--- src/rtl/device_ctrl_pkg.sv ---
// rtl/device_ctrl_pkg.sv - shared types and constants for the device request sequencer
package device_ctrl_pkg;

  localparam int DEF_ADDRESS_W = 2;
  localparam int DEF_DATA_W    = 8;

  localparam int SINGLE_BEATS  = 1;
  localparam int DUAL_BEATS    = 2;

  typedef enum logic [2:0] {
    IDLE,
    BEAT0,
    BEAT1,
    WAIT_RD,
    RESP
  } state_t;

endpackage

--- src/rtl/device_ctrl.sv ---
// rtl/device_ctrl.sv - request sequencer for the small addressed memory device
// Serialises one request at a time into single/dual device beats and returns one response.
module device_ctrl
  import device_ctrl_pkg::*;
#(
  parameter int ADDRESS_W = DEF_ADDRESS_W,
  parameter int DATA_W    = DEF_DATA_W
) (
  input  logic                 clk,
  input  logic                 rst,
  input  logic                 req_valid,
  output logic                 req_ready,
  input  logic                 req_write,
  input  logic                 req_dual,
  input  logic [ADDRESS_W-1:0] req_addr,
  input  logic [DATA_W-1:0]    req_wdata0,
  input  logic [DATA_W-1:0]    req_wdata1,
  output logic                 rsp_valid,
  input  logic                 rsp_ready,
  output logic                 rsp_err,
  output logic [DATA_W-1:0]    rsp_rdata0,
  output logic [DATA_W-1:0]    rsp_rdata1,
  output logic [ADDRESS_W-1:0] address,
  output logic                 write_en,
  output logic                 write_dual_en,
  output logic                 read_en,
  output logic                 read_dual_en,
  output logic [DATA_W-1:0]    data_wr,
  input  logic [DATA_W-1:0]    data_rd
);

  state_t               state_q, state_d;
  logic                 ready_q;
  logic                 write_q, write_d;
  logic                 dual_q, dual_d;
  logic                 err_q, err_d;
  logic [ADDRESS_W-1:0] addr_q, addr_d;
  logic [DATA_W-1:0]    wdata1_q, wdata1_d;
  logic [DATA_W-1:0]    data_wr_q, data_wr_d;
  logic [DATA_W-1:0]    rdata0_q, rdata0_d;
  logic [DATA_W-1:0]    rdata1_q, rdata1_d;
  logic                 accept;
  logic                 reject;

  // ready_q is only ever high while IDLE, so it doubles as the accept qualifier
  assign accept = ready_q && req_valid;
  assign reject = req_dual &&
                  ((int'(req_addr) + DUAL_BEATS - SINGLE_BEATS) >= (1 << ADDRESS_W));

  always_comb begin
    state_d       = state_q;
    write_d       = write_q;
    dual_d        = dual_q;
    err_d         = err_q;
    addr_d        = addr_q;
    wdata1_d      = wdata1_q;
    data_wr_d     = data_wr_q;
    rdata0_d      = rdata0_q;
    rdata1_d      = rdata1_q;
    write_en      = 1'b0;
    write_dual_en = 1'b0;
    read_en       = 1'b0;
    read_dual_en  = 1'b0;
    case (state_q)
      IDLE: begin
        if (accept) begin
          write_d  = req_write;
          dual_d   = req_dual;
          err_d    = reject;
          wdata1_d = req_wdata1;
          rdata0_d = '0;
          rdata1_d = '0;
          state_d  = BEAT0;
          if (!reject) begin
            addr_d = req_addr;
            if (req_write) data_wr_d = req_wdata0;
          end
        end
      end
      // A rejected request spends its decode cycle here with every enable gated off
      BEAT0: begin
        if (err_q) begin
          state_d = RESP;
        end else begin
          write_en      = write_q & ~dual_q;
          write_dual_en = write_q & dual_q;
          read_en       = ~write_q & ~dual_q;
          read_dual_en  = ~write_q & dual_q;
          if (dual_q) begin
            state_d = BEAT1;
            if (write_q) data_wr_d = wdata1_q;
          end else begin
            state_d = write_q ? RESP : WAIT_RD;
          end
        end
      end
      BEAT1: begin
        write_dual_en = write_q;
        read_dual_en  = ~write_q;
        if (!write_q) rdata0_d = data_rd;
        state_d = write_q ? RESP : WAIT_RD;
      end
      WAIT_RD: begin
        if (dual_q) rdata1_d = data_rd;
        else        rdata0_d = data_rd;
        state_d = RESP;
      end
      RESP: begin
        if (rsp_ready) state_d = IDLE;
      end
      default: state_d = IDLE;
    endcase
  end

  always_ff @(posedge clk or negedge rst) begin
    if (!rst) begin
      state_q   <= IDLE;
      ready_q   <= 1'b0;
      write_q   <= 1'b0;
      dual_q    <= 1'b0;
      err_q     <= 1'b0;
      addr_q    <= '0;
      wdata1_q  <= '0;
      data_wr_q <= '0;
      rdata0_q  <= '0;
      rdata1_q  <= '0;
    end else begin
      state_q   <= state_d;
      ready_q   <= (state_d == IDLE);
      write_q   <= write_d;
      dual_q    <= dual_d;
      err_q     <= err_d;
      addr_q    <= addr_d;
      wdata1_q  <= wdata1_d;
      data_wr_q <= data_wr_d;
      rdata0_q  <= rdata0_d;
      rdata1_q  <= rdata1_d;
    end
  end

  assign req_ready  = ready_q;
  assign rsp_valid  = (state_q == RESP);
  assign rsp_err    = rsp_valid & err_q;
  assign rsp_rdata0 = rsp_valid ? rdata0_q : '0;
  assign rsp_rdata1 = rsp_valid ? rdata1_q : '0;
  assign address    = addr_q;
  assign data_wr    = data_wr_q;

endmodule

--- config.mk ---
export PLATFORM = asap7
export DESIGN_NAME = device_ctrl
export DESIGN_NICKNAME = d
export VERILOG_FILES = /design/src/rtl/device_ctrl_pkg.sv /design/src/rtl/device_ctrl.sv
export SDC_FILE = /design/constraint.sdc
export NUM_CORES = 1
export LEC_CHECK = 0
export BUFFER_PORTS_ARGS = -buffer_cell BUFx2_ASAP7_75t_R
export CAP_MARGIN = 20
export CORE_MARGIN = 2.5
export CORE_UTILIZATION = 40
export CORNER = TC
export CTS_CLUSTER_DIAMETER = 15
export DETAILED_ROUTE_END_ITERATION = 6
export GPL_TIMING_DRIVEN = 0
export HOLD_SLACK_MARGIN = 15.0
export PLACE_DENSITY = 0.69
export SLEW_MARGIN = 15
export SYNTH_ARGS = -nofsm -noshare
export SYNTH_HDL_FRONTEND = slang
export SYNTH_SLANG_ARGS = --single-unit
--- constraint.sdc ---
# times in ps, capacitances in fF
create_clock -name clk -period 270 [get_ports clk]
set_clock_uncertainty 10 [all_clocks]
set_input_delay 27 -clock clk [delete_from_list [all_inputs] [get_ports clk]]
set_output_delay 27 -clock clk [all_outputs]
set_load 1 [all_outputs]
==> summary.md, run 1 <==
| Metric | Value |
|---|---|
| Syn Std Cell Area | `31.0 sq um` |
| DRC | `0` |
| Post-Route WL | `841 um` |
| Top FF cell, synth | `DFFASRHQNx1` |
| Syn Area/Cell | `0.143 sq um` |
| VDD IR-drop max | `5.06 mV` |
| Hold Fails Final Rpt | `0` |
| Crit end category | `output port` |
| Most common cell in the synthesized netlist | `DFFASRHQNx1` |
| # clock sinks | `41` |
| Overall die width | `13.8 um` |
| Nets | `466` |
| Largest net degree at the start of global routing | `42` |
| CTS tree | `built` |
| Netlist cell types | `29` |
| Hpwl dp | `576 um` |
| Core ar. | `73.2 sq um` |
| P&R area growth vs syn | `59.5%` |
| RePlAce Congestion | `0.530` |
| Total of max-cap violations | `0` |
| Max-slew violations | `0` |
| Slew margin rel. | `41.1%` |
| Clock-pin slew on the worst setup and hold paths | `37 ps` |
| Worst Path Required | `233 ps` |
| H-tree Lvls | `2` |
| Status | `complete, but fails checks` |
| Global-route wire length before repair | `1310 um` |
| DR WL/cell | `1.70 um` |
| WL M4 | `107 um` |
| Post-Layout Cell Count | `496` |
| Most frequent cells after synthesis | `41 x DFFASRHQNx1, 34 x INVx1, 28 x AO21x1` |
| Synth async-reset ratio | `100%` |
| Peak fanout along the critical path | `10` |
| Post-DRT Antenna Nets | `0` |
| Synth warn | `1` |
| Overall Power | `0.984 mW` |
| Crit path arrival time | `257 ps` |
| Cells after Synth | `217` |
| Post-synthesis sequential area ratio | `50.1%` |
| Placed insts | `383` |
| Total GRT Usage | `5.23%` |
| Initial drt markers | `85` |
| Endpoints failing setup | `30` |
| P per Cell Area | `19900 nW/um^2` |
| # diodes | `0` |
| Slew @ Worst Pin | `189 ps` |
| RSZ-0062 raised after global routing | `yes` |
| Placed Area | `39.2 sq um` |
| Initial Util | `42.4%` |
| Via Count | `2795` |
| DR pass1 iterations | `4` |
| M3 wire len | `395 um` |
| Fin crit share | `109%` |
| Pre-CTS setup slack | `-23.1 ps` |
| Vias in the first global route | `2660` |
| Total gr overflow | `0` |
| Cts bufs inserted | `5` |
| Count of boundary I/O pins | `65` |
| Slack of the critical path | `-24.2 ps` |
| Via/cell ratio | `5.64` |
| Row cnt | `31` |
| Die Height | `13.8 um` |
| Setup crit start kind | `flop` |
| F_max | `3400 MHz` |
| Wl on M2 | `286 um` |
| Type of the most critical hold path | `in -> async` |
| Clock Latency Late Sink | `54 ps` |
| Root Buffer Master | `BUFx2` |
| Synth area leader | `DFFASRHQNx1` |
| Finished Cell Area | `49.5 sq um` |
| Number of port buffers | `64` |
| CTS Buffer Depth | `2` |
| Synth area leaders | `DFFASRHQNx1 50%, AO21x1 7.9%, NOR2x1 7.3%` |
| Number of synthesized register bits | `41` |
| Top cell type's share of synthesized area | `50.1%` |
| Layout cell share with drive strength beyond 1 | `50.0%` |
| Failing checks | `negative setup slack` |
| Die ar. | `191 sq um` |
| Pleak | `39.8 nW` |
| Minimum clock period | `294 ps` |
| Crit Path Class | `reg -> out` |
-- layout by cell type, fill, tap and decap left out, types with 11 or more instances in the layout --
cell type | synthesis | routed
BUFx3 | 0 | 26
INVx1 | 34 | 32
DFFASRHQNx1 | 41 | 41
AND3x1 | 22 | 22
AO21x1 | 28 | 27
NOR2x1 | 26 | 21
TIEHIx1 | 1 | 41
BUFx2 | 11 | 146
AO32x1 | 11 | 11
BUFx6f | 2 | 16
-- layout make-up --
type	instances	area [sq um]
Timing Repair Buffer	170	13.3
Fill cell	400	23.8
Tap cell	62	1.81
Sequential cell	41	15.5
Inverter	35	1.59
Clock inverter	1	0.0729
Clock buffer	6	0.569
Tie cell	41	1.79
Multi-Input combinational cell	126	12.9
Buffer	14	1.81
-- routing by layer --
layer  global-route usage, %  part of all wire [%]
M7                         0                     0
M6                         0                     0
M5                      2.33                   6.2
M4                      2.70                    13
M3                      10.1                    47
M2                      10.5                    34
-- kinds of logic after synthesis --
| kind of cell | share of synthesized area [%] |
|---|---|
| AND/OR/NAND/NOR | 21.3 |
| AO/OA/AOI/OAI | 19.1 |
| buffers and inverters | 9.36 |
| flip-flops | 50.1 |
| other | 0.141 |
-- where the power goes --
| part | total [mW] | switching [mW] | internal, mW |
|---|---|---|---|
| registers | 0.309 | 0.0476 | 0.261 |
| logic | 0.582 | 0.265 | 0.318 |
| clock network | 0.0927 | 0.0567 | 0.0360 |
| total | 0.984 | 0.369 | 0.615 |
-- worst paths after layout --
path,endpoint,from,slack (ps),cells after the start
max,rsp_rdata1[2],state_q[2]$_DFF_PN0_,-24,6
min,data_wr[4]$_DFFE_PN0P_,rst,20,3
max reg2reg,data_wr[2]$_DFFE_PN0P_,state_q[0]$_DFF_PN0_,-24,8
min reg2reg,rdata0_q[3]$_DFFE_PN0P_,rdata0_q[3]$_DFFE_PN0P_,55,2
max in group asynchronous,rdata1_q[2]$_DFFE_PN0P_,rst,186,3
min in group clk,req_ready$_DFF_PN0_,rsp_ready,21,5
-- state kept, by name (all words and copies together) (netlist names) --
| name | count |
|---|---|
| state_q | 3 |
| write_q | 1 |
| data_wr | 8 |
| address | 2 |
| wdata1_q | 8 |
| rdata1_q | 8 |
| rdata0_q | 8 |
| req_ready | 1 |
| err_q | 1 |
| dual_q | 1 |
-- stage by stage --
stage                     setup TNS [ps]  hold WS (ps)  util (%)
after floorplan                        0         -4.16         -
after global placement              -431          41.7      53.6
after detailed placement            -425          42.0      53.6
after CTS                           -512          15.5      66.8
after global routing                -880          19.2      67.6
final                               -622          19.8      67.6
-- worst max-delay path: stages, from the launching register on --
cell	delay, ps
DFFASRHQNx1	71
BUFx3	29
INVx1	15
BUFx6f	21
BUFx6f	20
AND3x1	26
BUFx2	20
-- what timing repair did --
action	CTS	global route
pin swaps	9	14
setup endpoints to repair	47	41
gates resized for setup	37	5
setup buffers	22	5
hold buffers	80	1
cloned	1	0
hold endpoints to repair	80	1
Power figures use the tool's default switching activity.
==> run 2, diff against run 1 <==
Settings changed: CORE_UTILIZATION 40 to 30, PLACE_DENSITY 0.69 to 0.56.
==> summary.md, run 2 (synthesis results as in run 1) <==
| Metric | Value |
|---|---|
| Status | `complete, but fails checks` |
| Failing checks | `negative setup slack` |
| Crit path arrival time | `320 ps` |
| Endpoints failing setup | `30` |
| P_int | `0.630 mW` |
| Crit Path Class | `reg -> reg` |
| Worst R2R Start | `state_q[0]$_DFF_PN0_` |
| Placed Area | `39.5 sq um` |
| Slew margin rel. | `42.6%` |
| Max-slew violations | `0` |
| Overall die width | `15.2 um` |
| Count of boundary I/O pins | `65` |
| Layout fillers | `554` |
| Nets | `467` |
| Critical path's top delay family | `flip-flops` |
| Most common cell after layout, fill and taps aside | `BUFx2` |
| Vias in the first global route | `2616` |
| R2R depth | `8` |
| Crit-path cells | `BUFx3 > AND2x4 > AND5x2 > AO32x1 > BUFx6f > BUFx12f > NOR2x2 > AO21x2` |
| Die ar. | `230 sq um` |
| Largest net degree at the start of global routing | `42` |
| RePlAce Congestion | `0.519` |
| DR pass1 iterations | `2` |
| DR WL/cell | `1.70 um` |
| Row cnt | `36` |
| Type of the most critical hold path | `in -> async` |
| Hold Fails Final Rpt | `0` |
| Total GRT Usage | `4.52%` |
| Combinational share of power | `60.0%` |
| Initial Util | `31.6%` |
| Total of max-cap violations | `0` |
| Via Count | `2788` |
| CP max stage delay | `77 ps` |
| Overall Power | `1.01 mW` |
| Via/cell ratio | `5.50` |
| P per Cell Area | `19900 nW/um^2` |
| Number of port buffers | `64` |
| Slew @ Worst Pin | `184 ps` |
| Finished Cell Area | `50.8 sq um` |
| Psw | `0.382 mW` |
| Clock Latency Late Sink | `55 ps` |
| Global-route wire length before repair | `1340 um` |
| Reg power frac | `30.6%` |
| Root Buffer Master | `BUFx2` |
| Hpwl dp | `607 um` |
| P&R area growth vs syn | `63.7%` |
| Total gr overflow | `0` |
| Finished Core Util | `51.7%` |
| Layout cell share with drive strength beyond 1 | `51.7%` |
| Fin crit share | `108%` |
| RSZ-0062 raised after global routing | `yes` |
| Post-Route WL | `860 um` |
| F_max | `3420 MHz` |
| Initial drt markers | `70` |
| WP depth | `8` |
| Pre-CTS setup slack | `-26.3 ps` |
| Crit end category | `flop` |
| Worst Path Required | `298 ps` |
| # clock sinks | `41` |
| Slack of the critical path | `-22.0 ps` |
| Pleak | `41.7 nW` |
| Placed insts | `393` |
| Crit-path slowest cell | `DFFASRHQNx1` |
| CTS tree | `built` |
| DRC | `0` |
| Clock-pin slew on the worst setup and hold paths | `41 ps` |
| Post-DRT Antenna Nets | `0` |
| VDD IR-drop max | `4.92 mV` |
| Post-Layout Cell Count | `507` |
| Commonest non-fill, non-tap cells in the layout | `134 x BUFx2, 41 x DFFASRHQNx1, 41 x TIEHIx1, 35 x BUFx3, 30 x INVx1` |
| # diodes | `0` |
| Core ar. | `98.2 sq um` |
| R2R setup slack | `-22 ps` |
| Buffers & Inverters on Critical Path | `3` |
| Cts bufs inserted | `5` |
| Die Height | `15.2 um` |
| CTS Buffer Depth | `2` |
| Minimum clock period | `292 ps` |
| Switching share of power | `37.7%` |
| Setup crit start kind | `flop` |
| Peak fanout along the critical path | `6` |
| H-tree Lvls | `2` |
| Worst reg2reg endpoint | `data_wr[5]$_DFFE_PN0P_` |
| Clock Power Share | `9.4%` |
==> run 2: cell types whose count changed in the layout (fill, tap and decap cells not counted), moves of 2 or more <==
cell	delta
INVx2	+2
BUFx3	+9
BUFx2	-12
BUFx4f	+6
NOR2x1	-3
BUFx12f	+3
INVx1	-2
NOR2x2	+3
BUFx6f	-5
==> run 2: stage by stage <==
step                      hold WS [ps]  setup TNS [ps]
after floorplan                  -4.16               0
after global placement            41.8            -481
after detailed placement          41.9            -512
after CTS                         17.5            -487
after global routing              21.4            -862
final                             25.3            -508
==> run 2: what timing repair did <==
action / in CTS / in global routing
cloned: 2 / 0
hold buffers: 78 / 1
endpoints found under the hold margin: 81 / 1
pin swaps: 11 / 13
endpoints found under the setup margin: 47 / 46
setup buffers: 24 / 3
gates resized for setup: 53 / 12
==> run 2: area by class of cell <==
type                    count  area [sq um]  area share (%)
flip-flops and latches     41          15.5            30.6
repair buffers            172          14.0            27.6
multi-input cells         126          13.3            26.1
well taps                  72          2.10            4.14
plain buffers              13          1.82            3.59
tie cells                  41          1.79            3.53
inverters                  35          1.62            3.19
clock buffers               6         0.569            1.12
clock inverters             1        0.0729           0.144
==> run 2: worst register-to-register path: stages (launching register included) <==
cell and delay (ps):
DFFASRHQNx1 77, BUFx3 28, AND2x4 25, AND5x2 27, AO32x1 36, BUFx6f 26
BUFx12f 21, NOR2x2 9, AO21x2 16
==> run 2: how the worst max path moves through the flow <==
stage                               startpoint                endpoint  slack, ps
after floorplan           state_q[0]$_DFF_PN0_  data_wr[4]$_DFFE_PN0P_        0.9
after global placement    state_q[0]$_DFF_PN0_  data_wr[5]$_DFFE_PN0P_        -26
after detailed placement  state_q[0]$_DFF_PN0_  data_wr[5]$_DFFE_PN0P_        -26
after CTS                 state_q[2]$_DFF_PN0_           write_dual_en        -23
after global routing      state_q[2]$_DFF_PN0_           write_dual_en        -33
final                     state_q[0]$_DFF_PN0_  data_wr[5]$_DFFE_PN0P_        -22
==> run 2: metal layers <==
layer	up-vias	share of wire, %	wire, um	global-route usage [%]
M1	1126	-	-	-
M2	1466	37	320	9.31
M3	150	47	403	8.84
M4	46	10	86	2.17
M5	0	5.7	49	1.78
M6	0	0	0	0
M7	-	0	0	0
==> run 2: power by group through the flow <==
stage	Combinational (mW)	Clock (mW)	Sequential (mW)
after floorplan	0.343	0	0.310
after global placement	0.436	0	0.316
after detailed placement	0.437	0	0.316
after CTS	0.580	0.0973	0.310
after global routing	0.637	0.103	0.314
final	0.607	0.0953	0.310
==> run 3, diff against run 2 <==
Settings changed: ABC_AREA set to 1, ABC_CLOCK_PERIOD_IN_PS set to 270, CELL_PAD_IN_SITES_DETAIL_PLACEMENT set to 2, CELL_PAD_IN_SITES_GLOBAL_PLACEMENT set to 2, PLACE_DENSITY 0.56 to 0.74.
==> summary.md, run 3 <==
| Metric | Value |
|---|---|
| Type of the most critical hold path | `in -> reg` |
| Cts bufs inserted | `5` |
| Netlist cell types | `28` |
| Pleak | `48.1 nW` |
| Most frequent cells after synthesis | `41 x DFFASRHQNx1, 41 x INVx1, 30 x NAND2x1` |
| Via Count | `3079` |
| Hold EP | `rdata0_q[5]$_DFFE_PN0P_` |
| Most common cell after layout, fill and taps aside | `BUFx2` |
| Synth warn | `1` |
| Number of synthesized register bits | `41` |
| Root Buffer Master | `BUFx4` |
| Total GRT Usage | `5.50%` |
| Crit end category | `output port` |
| Endpoints failing setup | `52` |
| Hold Fails Final Rpt | `0` |
| Pre-CTS setup slack | `-39.2 ps` |
| Syn Area/Cell | `0.146 sq um` |
| Synth area leader | `DFFASRHQNx1` |
| Placed Area | `46.1 sq um` |
| Total of max-cap violations | `0` |
| Crit Path Class | `reg -> out` |
| Overall die width | `16.2 um` |
| Total gr overflow | `0` |
| H-tree Lvls | `2` |
| Final hold slack | `14.6 ps` |
| Top cell type's share of synthesized area | `41.6%` |
| Row cnt | `40` |
| Crit path arrival time | `260 ps` |
| Layout cell share with drive strength beyond 1 | `49.6%` |
| Wl on M2 | `431 um` |
| M3 wire len | `621 um` |
| Clock-pin slew on the worst setup and hold paths | `24 ps` |
| Setup TNS | `-773 ps` |
| Minimum clock period | `297 ps` |
| Setup crit start kind | `flop` |
| Worst Path Required | `233 ps` |
| Count of boundary I/O pins | `65` |
| Initial Util | `31.2%` |
| Number of port buffers | `64` |
| Failing checks | `negative setup slack` |
| DRC | `0` |
| RePlAce Congestion | `0.497` |
| Cells after Synth | `256` |
| Slack of the critical path | `-27.4 ps` |
| Core ar. | `120 sq um` |
| Clock Latency Late Sink | `58 ps` |
| Slew margin rel. | `51.2%` |
| F_max | `3360 MHz` |
| Post-synthesis sequential area ratio | `41.6%` |
| Nets | `510` |
| DR WL/cell | `2.16 um` |
| R2R setup slack | `-14 ps` |
| R2R depth | `9` |
| # diodes | `0` |
| Die Height | `16.2 um` |
| Worst hold path startpoint | `data_rd[5]` |
| Worst reg2reg endpoint | `wdata1_q[2]$_DFFE_PN0P_` |
| Top FF cell, synth | `DFFASRHQNx1` |
| CTS Buffer Depth | `2` |
| Hpwl dp | `725 um` |
| Initial drt markers | `22` |
| Largest net degree at the start of global routing | `34` |
| CTS tree | `built` |
| Post-Route WL | `1210 um` |
| Via/cell ratio | `5.52` |
| Slew @ Worst Pin | `156 ps` |
| P&R area growth vs syn | `54.5%` |
| Max-slew violations | `0` |
| Status | `complete, but fails checks` |
| # clock sinks | `41` |
| Post-DRT Antenna Nets | `0` |
| Layout fillers | `843` |
| Worst R2R Start | `state_q[1]$_DFF_PN0_` |
| VDD IR-drop max | `7.22 mV` |
| Global-route wire length before repair | `1840 um` |
| Commonest non-fill, non-tap cells in the layout | `135 x BUFx2, 41 x DFFASRHQNx1, 41 x TIEHIx1, 40 x INVx1, 30 x NAND2x1` |
| Synth area leaders | `DFFASRHQNx1 42%, NAND3x1 8.6%, OAI21x1 8.4%` |
| Vias in the first global route | `3210` |
| P per Cell Area | `19200 nW/um^2` |
| Finished Cell Area | `57.6 sq um` |
| RSZ-0062 raised after global routing | `yes` |
| Syn Std Cell Area | `37.3 sq um` |
| Finished Core Util | `48.2%` |
| Synth async-reset ratio | `100%` |
| DR pass1 iterations | `2` |
| Fin crit share | `110%` |
| Die ar. | `261 sq um` |
| WL M4 | `121 um` |
| Hold path depth | `5` |
| Peak fanout along the critical path | `8` |
[run 3: routing by layer]
| layer | track usage [%] | share of wire, % | vias to the layer above |
|---|---|---|---|
| M1 | - | - | 1195 |
| M2 | 10.7 | 36 | 1745 |
| M3 | 11.5 | 52 | 111 |
| M4 | 3.31 | 10 | 28 |
| M5 | 1.24 | 2.5 | 0 |
| M6 | 0 | 0 | 0 |
| M7 | 0 | 0 | - |
[run 3: metrics by stage]
| step | power, mW | cells |
|---|---|---|
| 4_1_cts | 1.05 | 551 |
| 5_1_grt | 1.15 | 558 |
| 3_5_place_dp | 0.845 | 440 |
| 3_3_place_gp | 0.837 | 440 |
| 6_report | 1.11 | 558 |
| 2_1_floorplan | 0.741 | 296 |
[run 3: final cells by class]
class | instances | area, sq um | area share (%)
plain buffers | 8 | 1.12 | 1.95
well taps | 80 | 2.33 | 4.05
inverters | 45 | 2.16 | 3.74
clock buffers | 6 | 0.714 | 1.24
clock inverters | 1 | 0.0729 | 0.126
repair buffers | 176 | 14.6 | 25.2
multi-input cells | 160 | 19.4 | 33.6
tie cells | 41 | 1.79 | 3.11
flip-flops and latches | 41 | 15.5 | 27.0
[run 3: report_power, final]
part / total (mW) / switching (mW) / internal [mW]
sequential: 0.308 / 0.0451 / 0.263
combinational: 0.686 / 0.381 / 0.305
clock: 0.112 / 0.0618 / 0.0507
[run 3: timing repair]
item	4_1_cts	5_1_grt
pin swaps	13	21
hold buffers	85	0
gates resized for setup	17	39
hold endpoints to repair	80	0
setup endpoints to repair	56	60
gates cloned	0	1
setup buffers	19	8
[run 3: cell families (layout without fill, tap and decap cells)]
| kind of cell | after synthesis | after routing | share of synthesized area [%] |
|---|---|---|---|
| other | 1 | 41 | 0.117 |
| AND/OR/NAND/NOR | 109 | 109 | 34.1 |
| AO/OA/AOI/OAI | 51 | 51 | 15.5 |
| flip-flops | 41 | 41 | 41.6 |
| buffers and inverters | 54 | 236 | 8.63 |
[run 3: how the worst max path moves through the flow]
stage	from	end	slack (ps)
floorplan	state_q[1]$_DFF_PN0_	data_wr[0]$_DFFE_PN0P_	3
global placement	state_q[1]$_DFF_PN0_	rsp_rdata0[5]	-36
finish	state_q[1]$_DFF_PN0_	rsp_rdata0[4]	-27
detailed placement	state_q[1]$_DFF_PN0_	rsp_rdata0[5]	-39
global route	state_q[1]$_DFF_PN0_	rsp_rdata0[0]	-36
CTS	state_q[1]$_DFF_PN0_	rsp_rdata0[5]	-28
[run 3: critical path, cell delays in order (launching register included)]
cell and delay, ps:
DFFASRHQNx1 64, BUFx3 26, BUFx6f 18, NAND2x2 13
NOR2x2 16, BUFx6f 24, AND2x4 23, BUFx6f 16
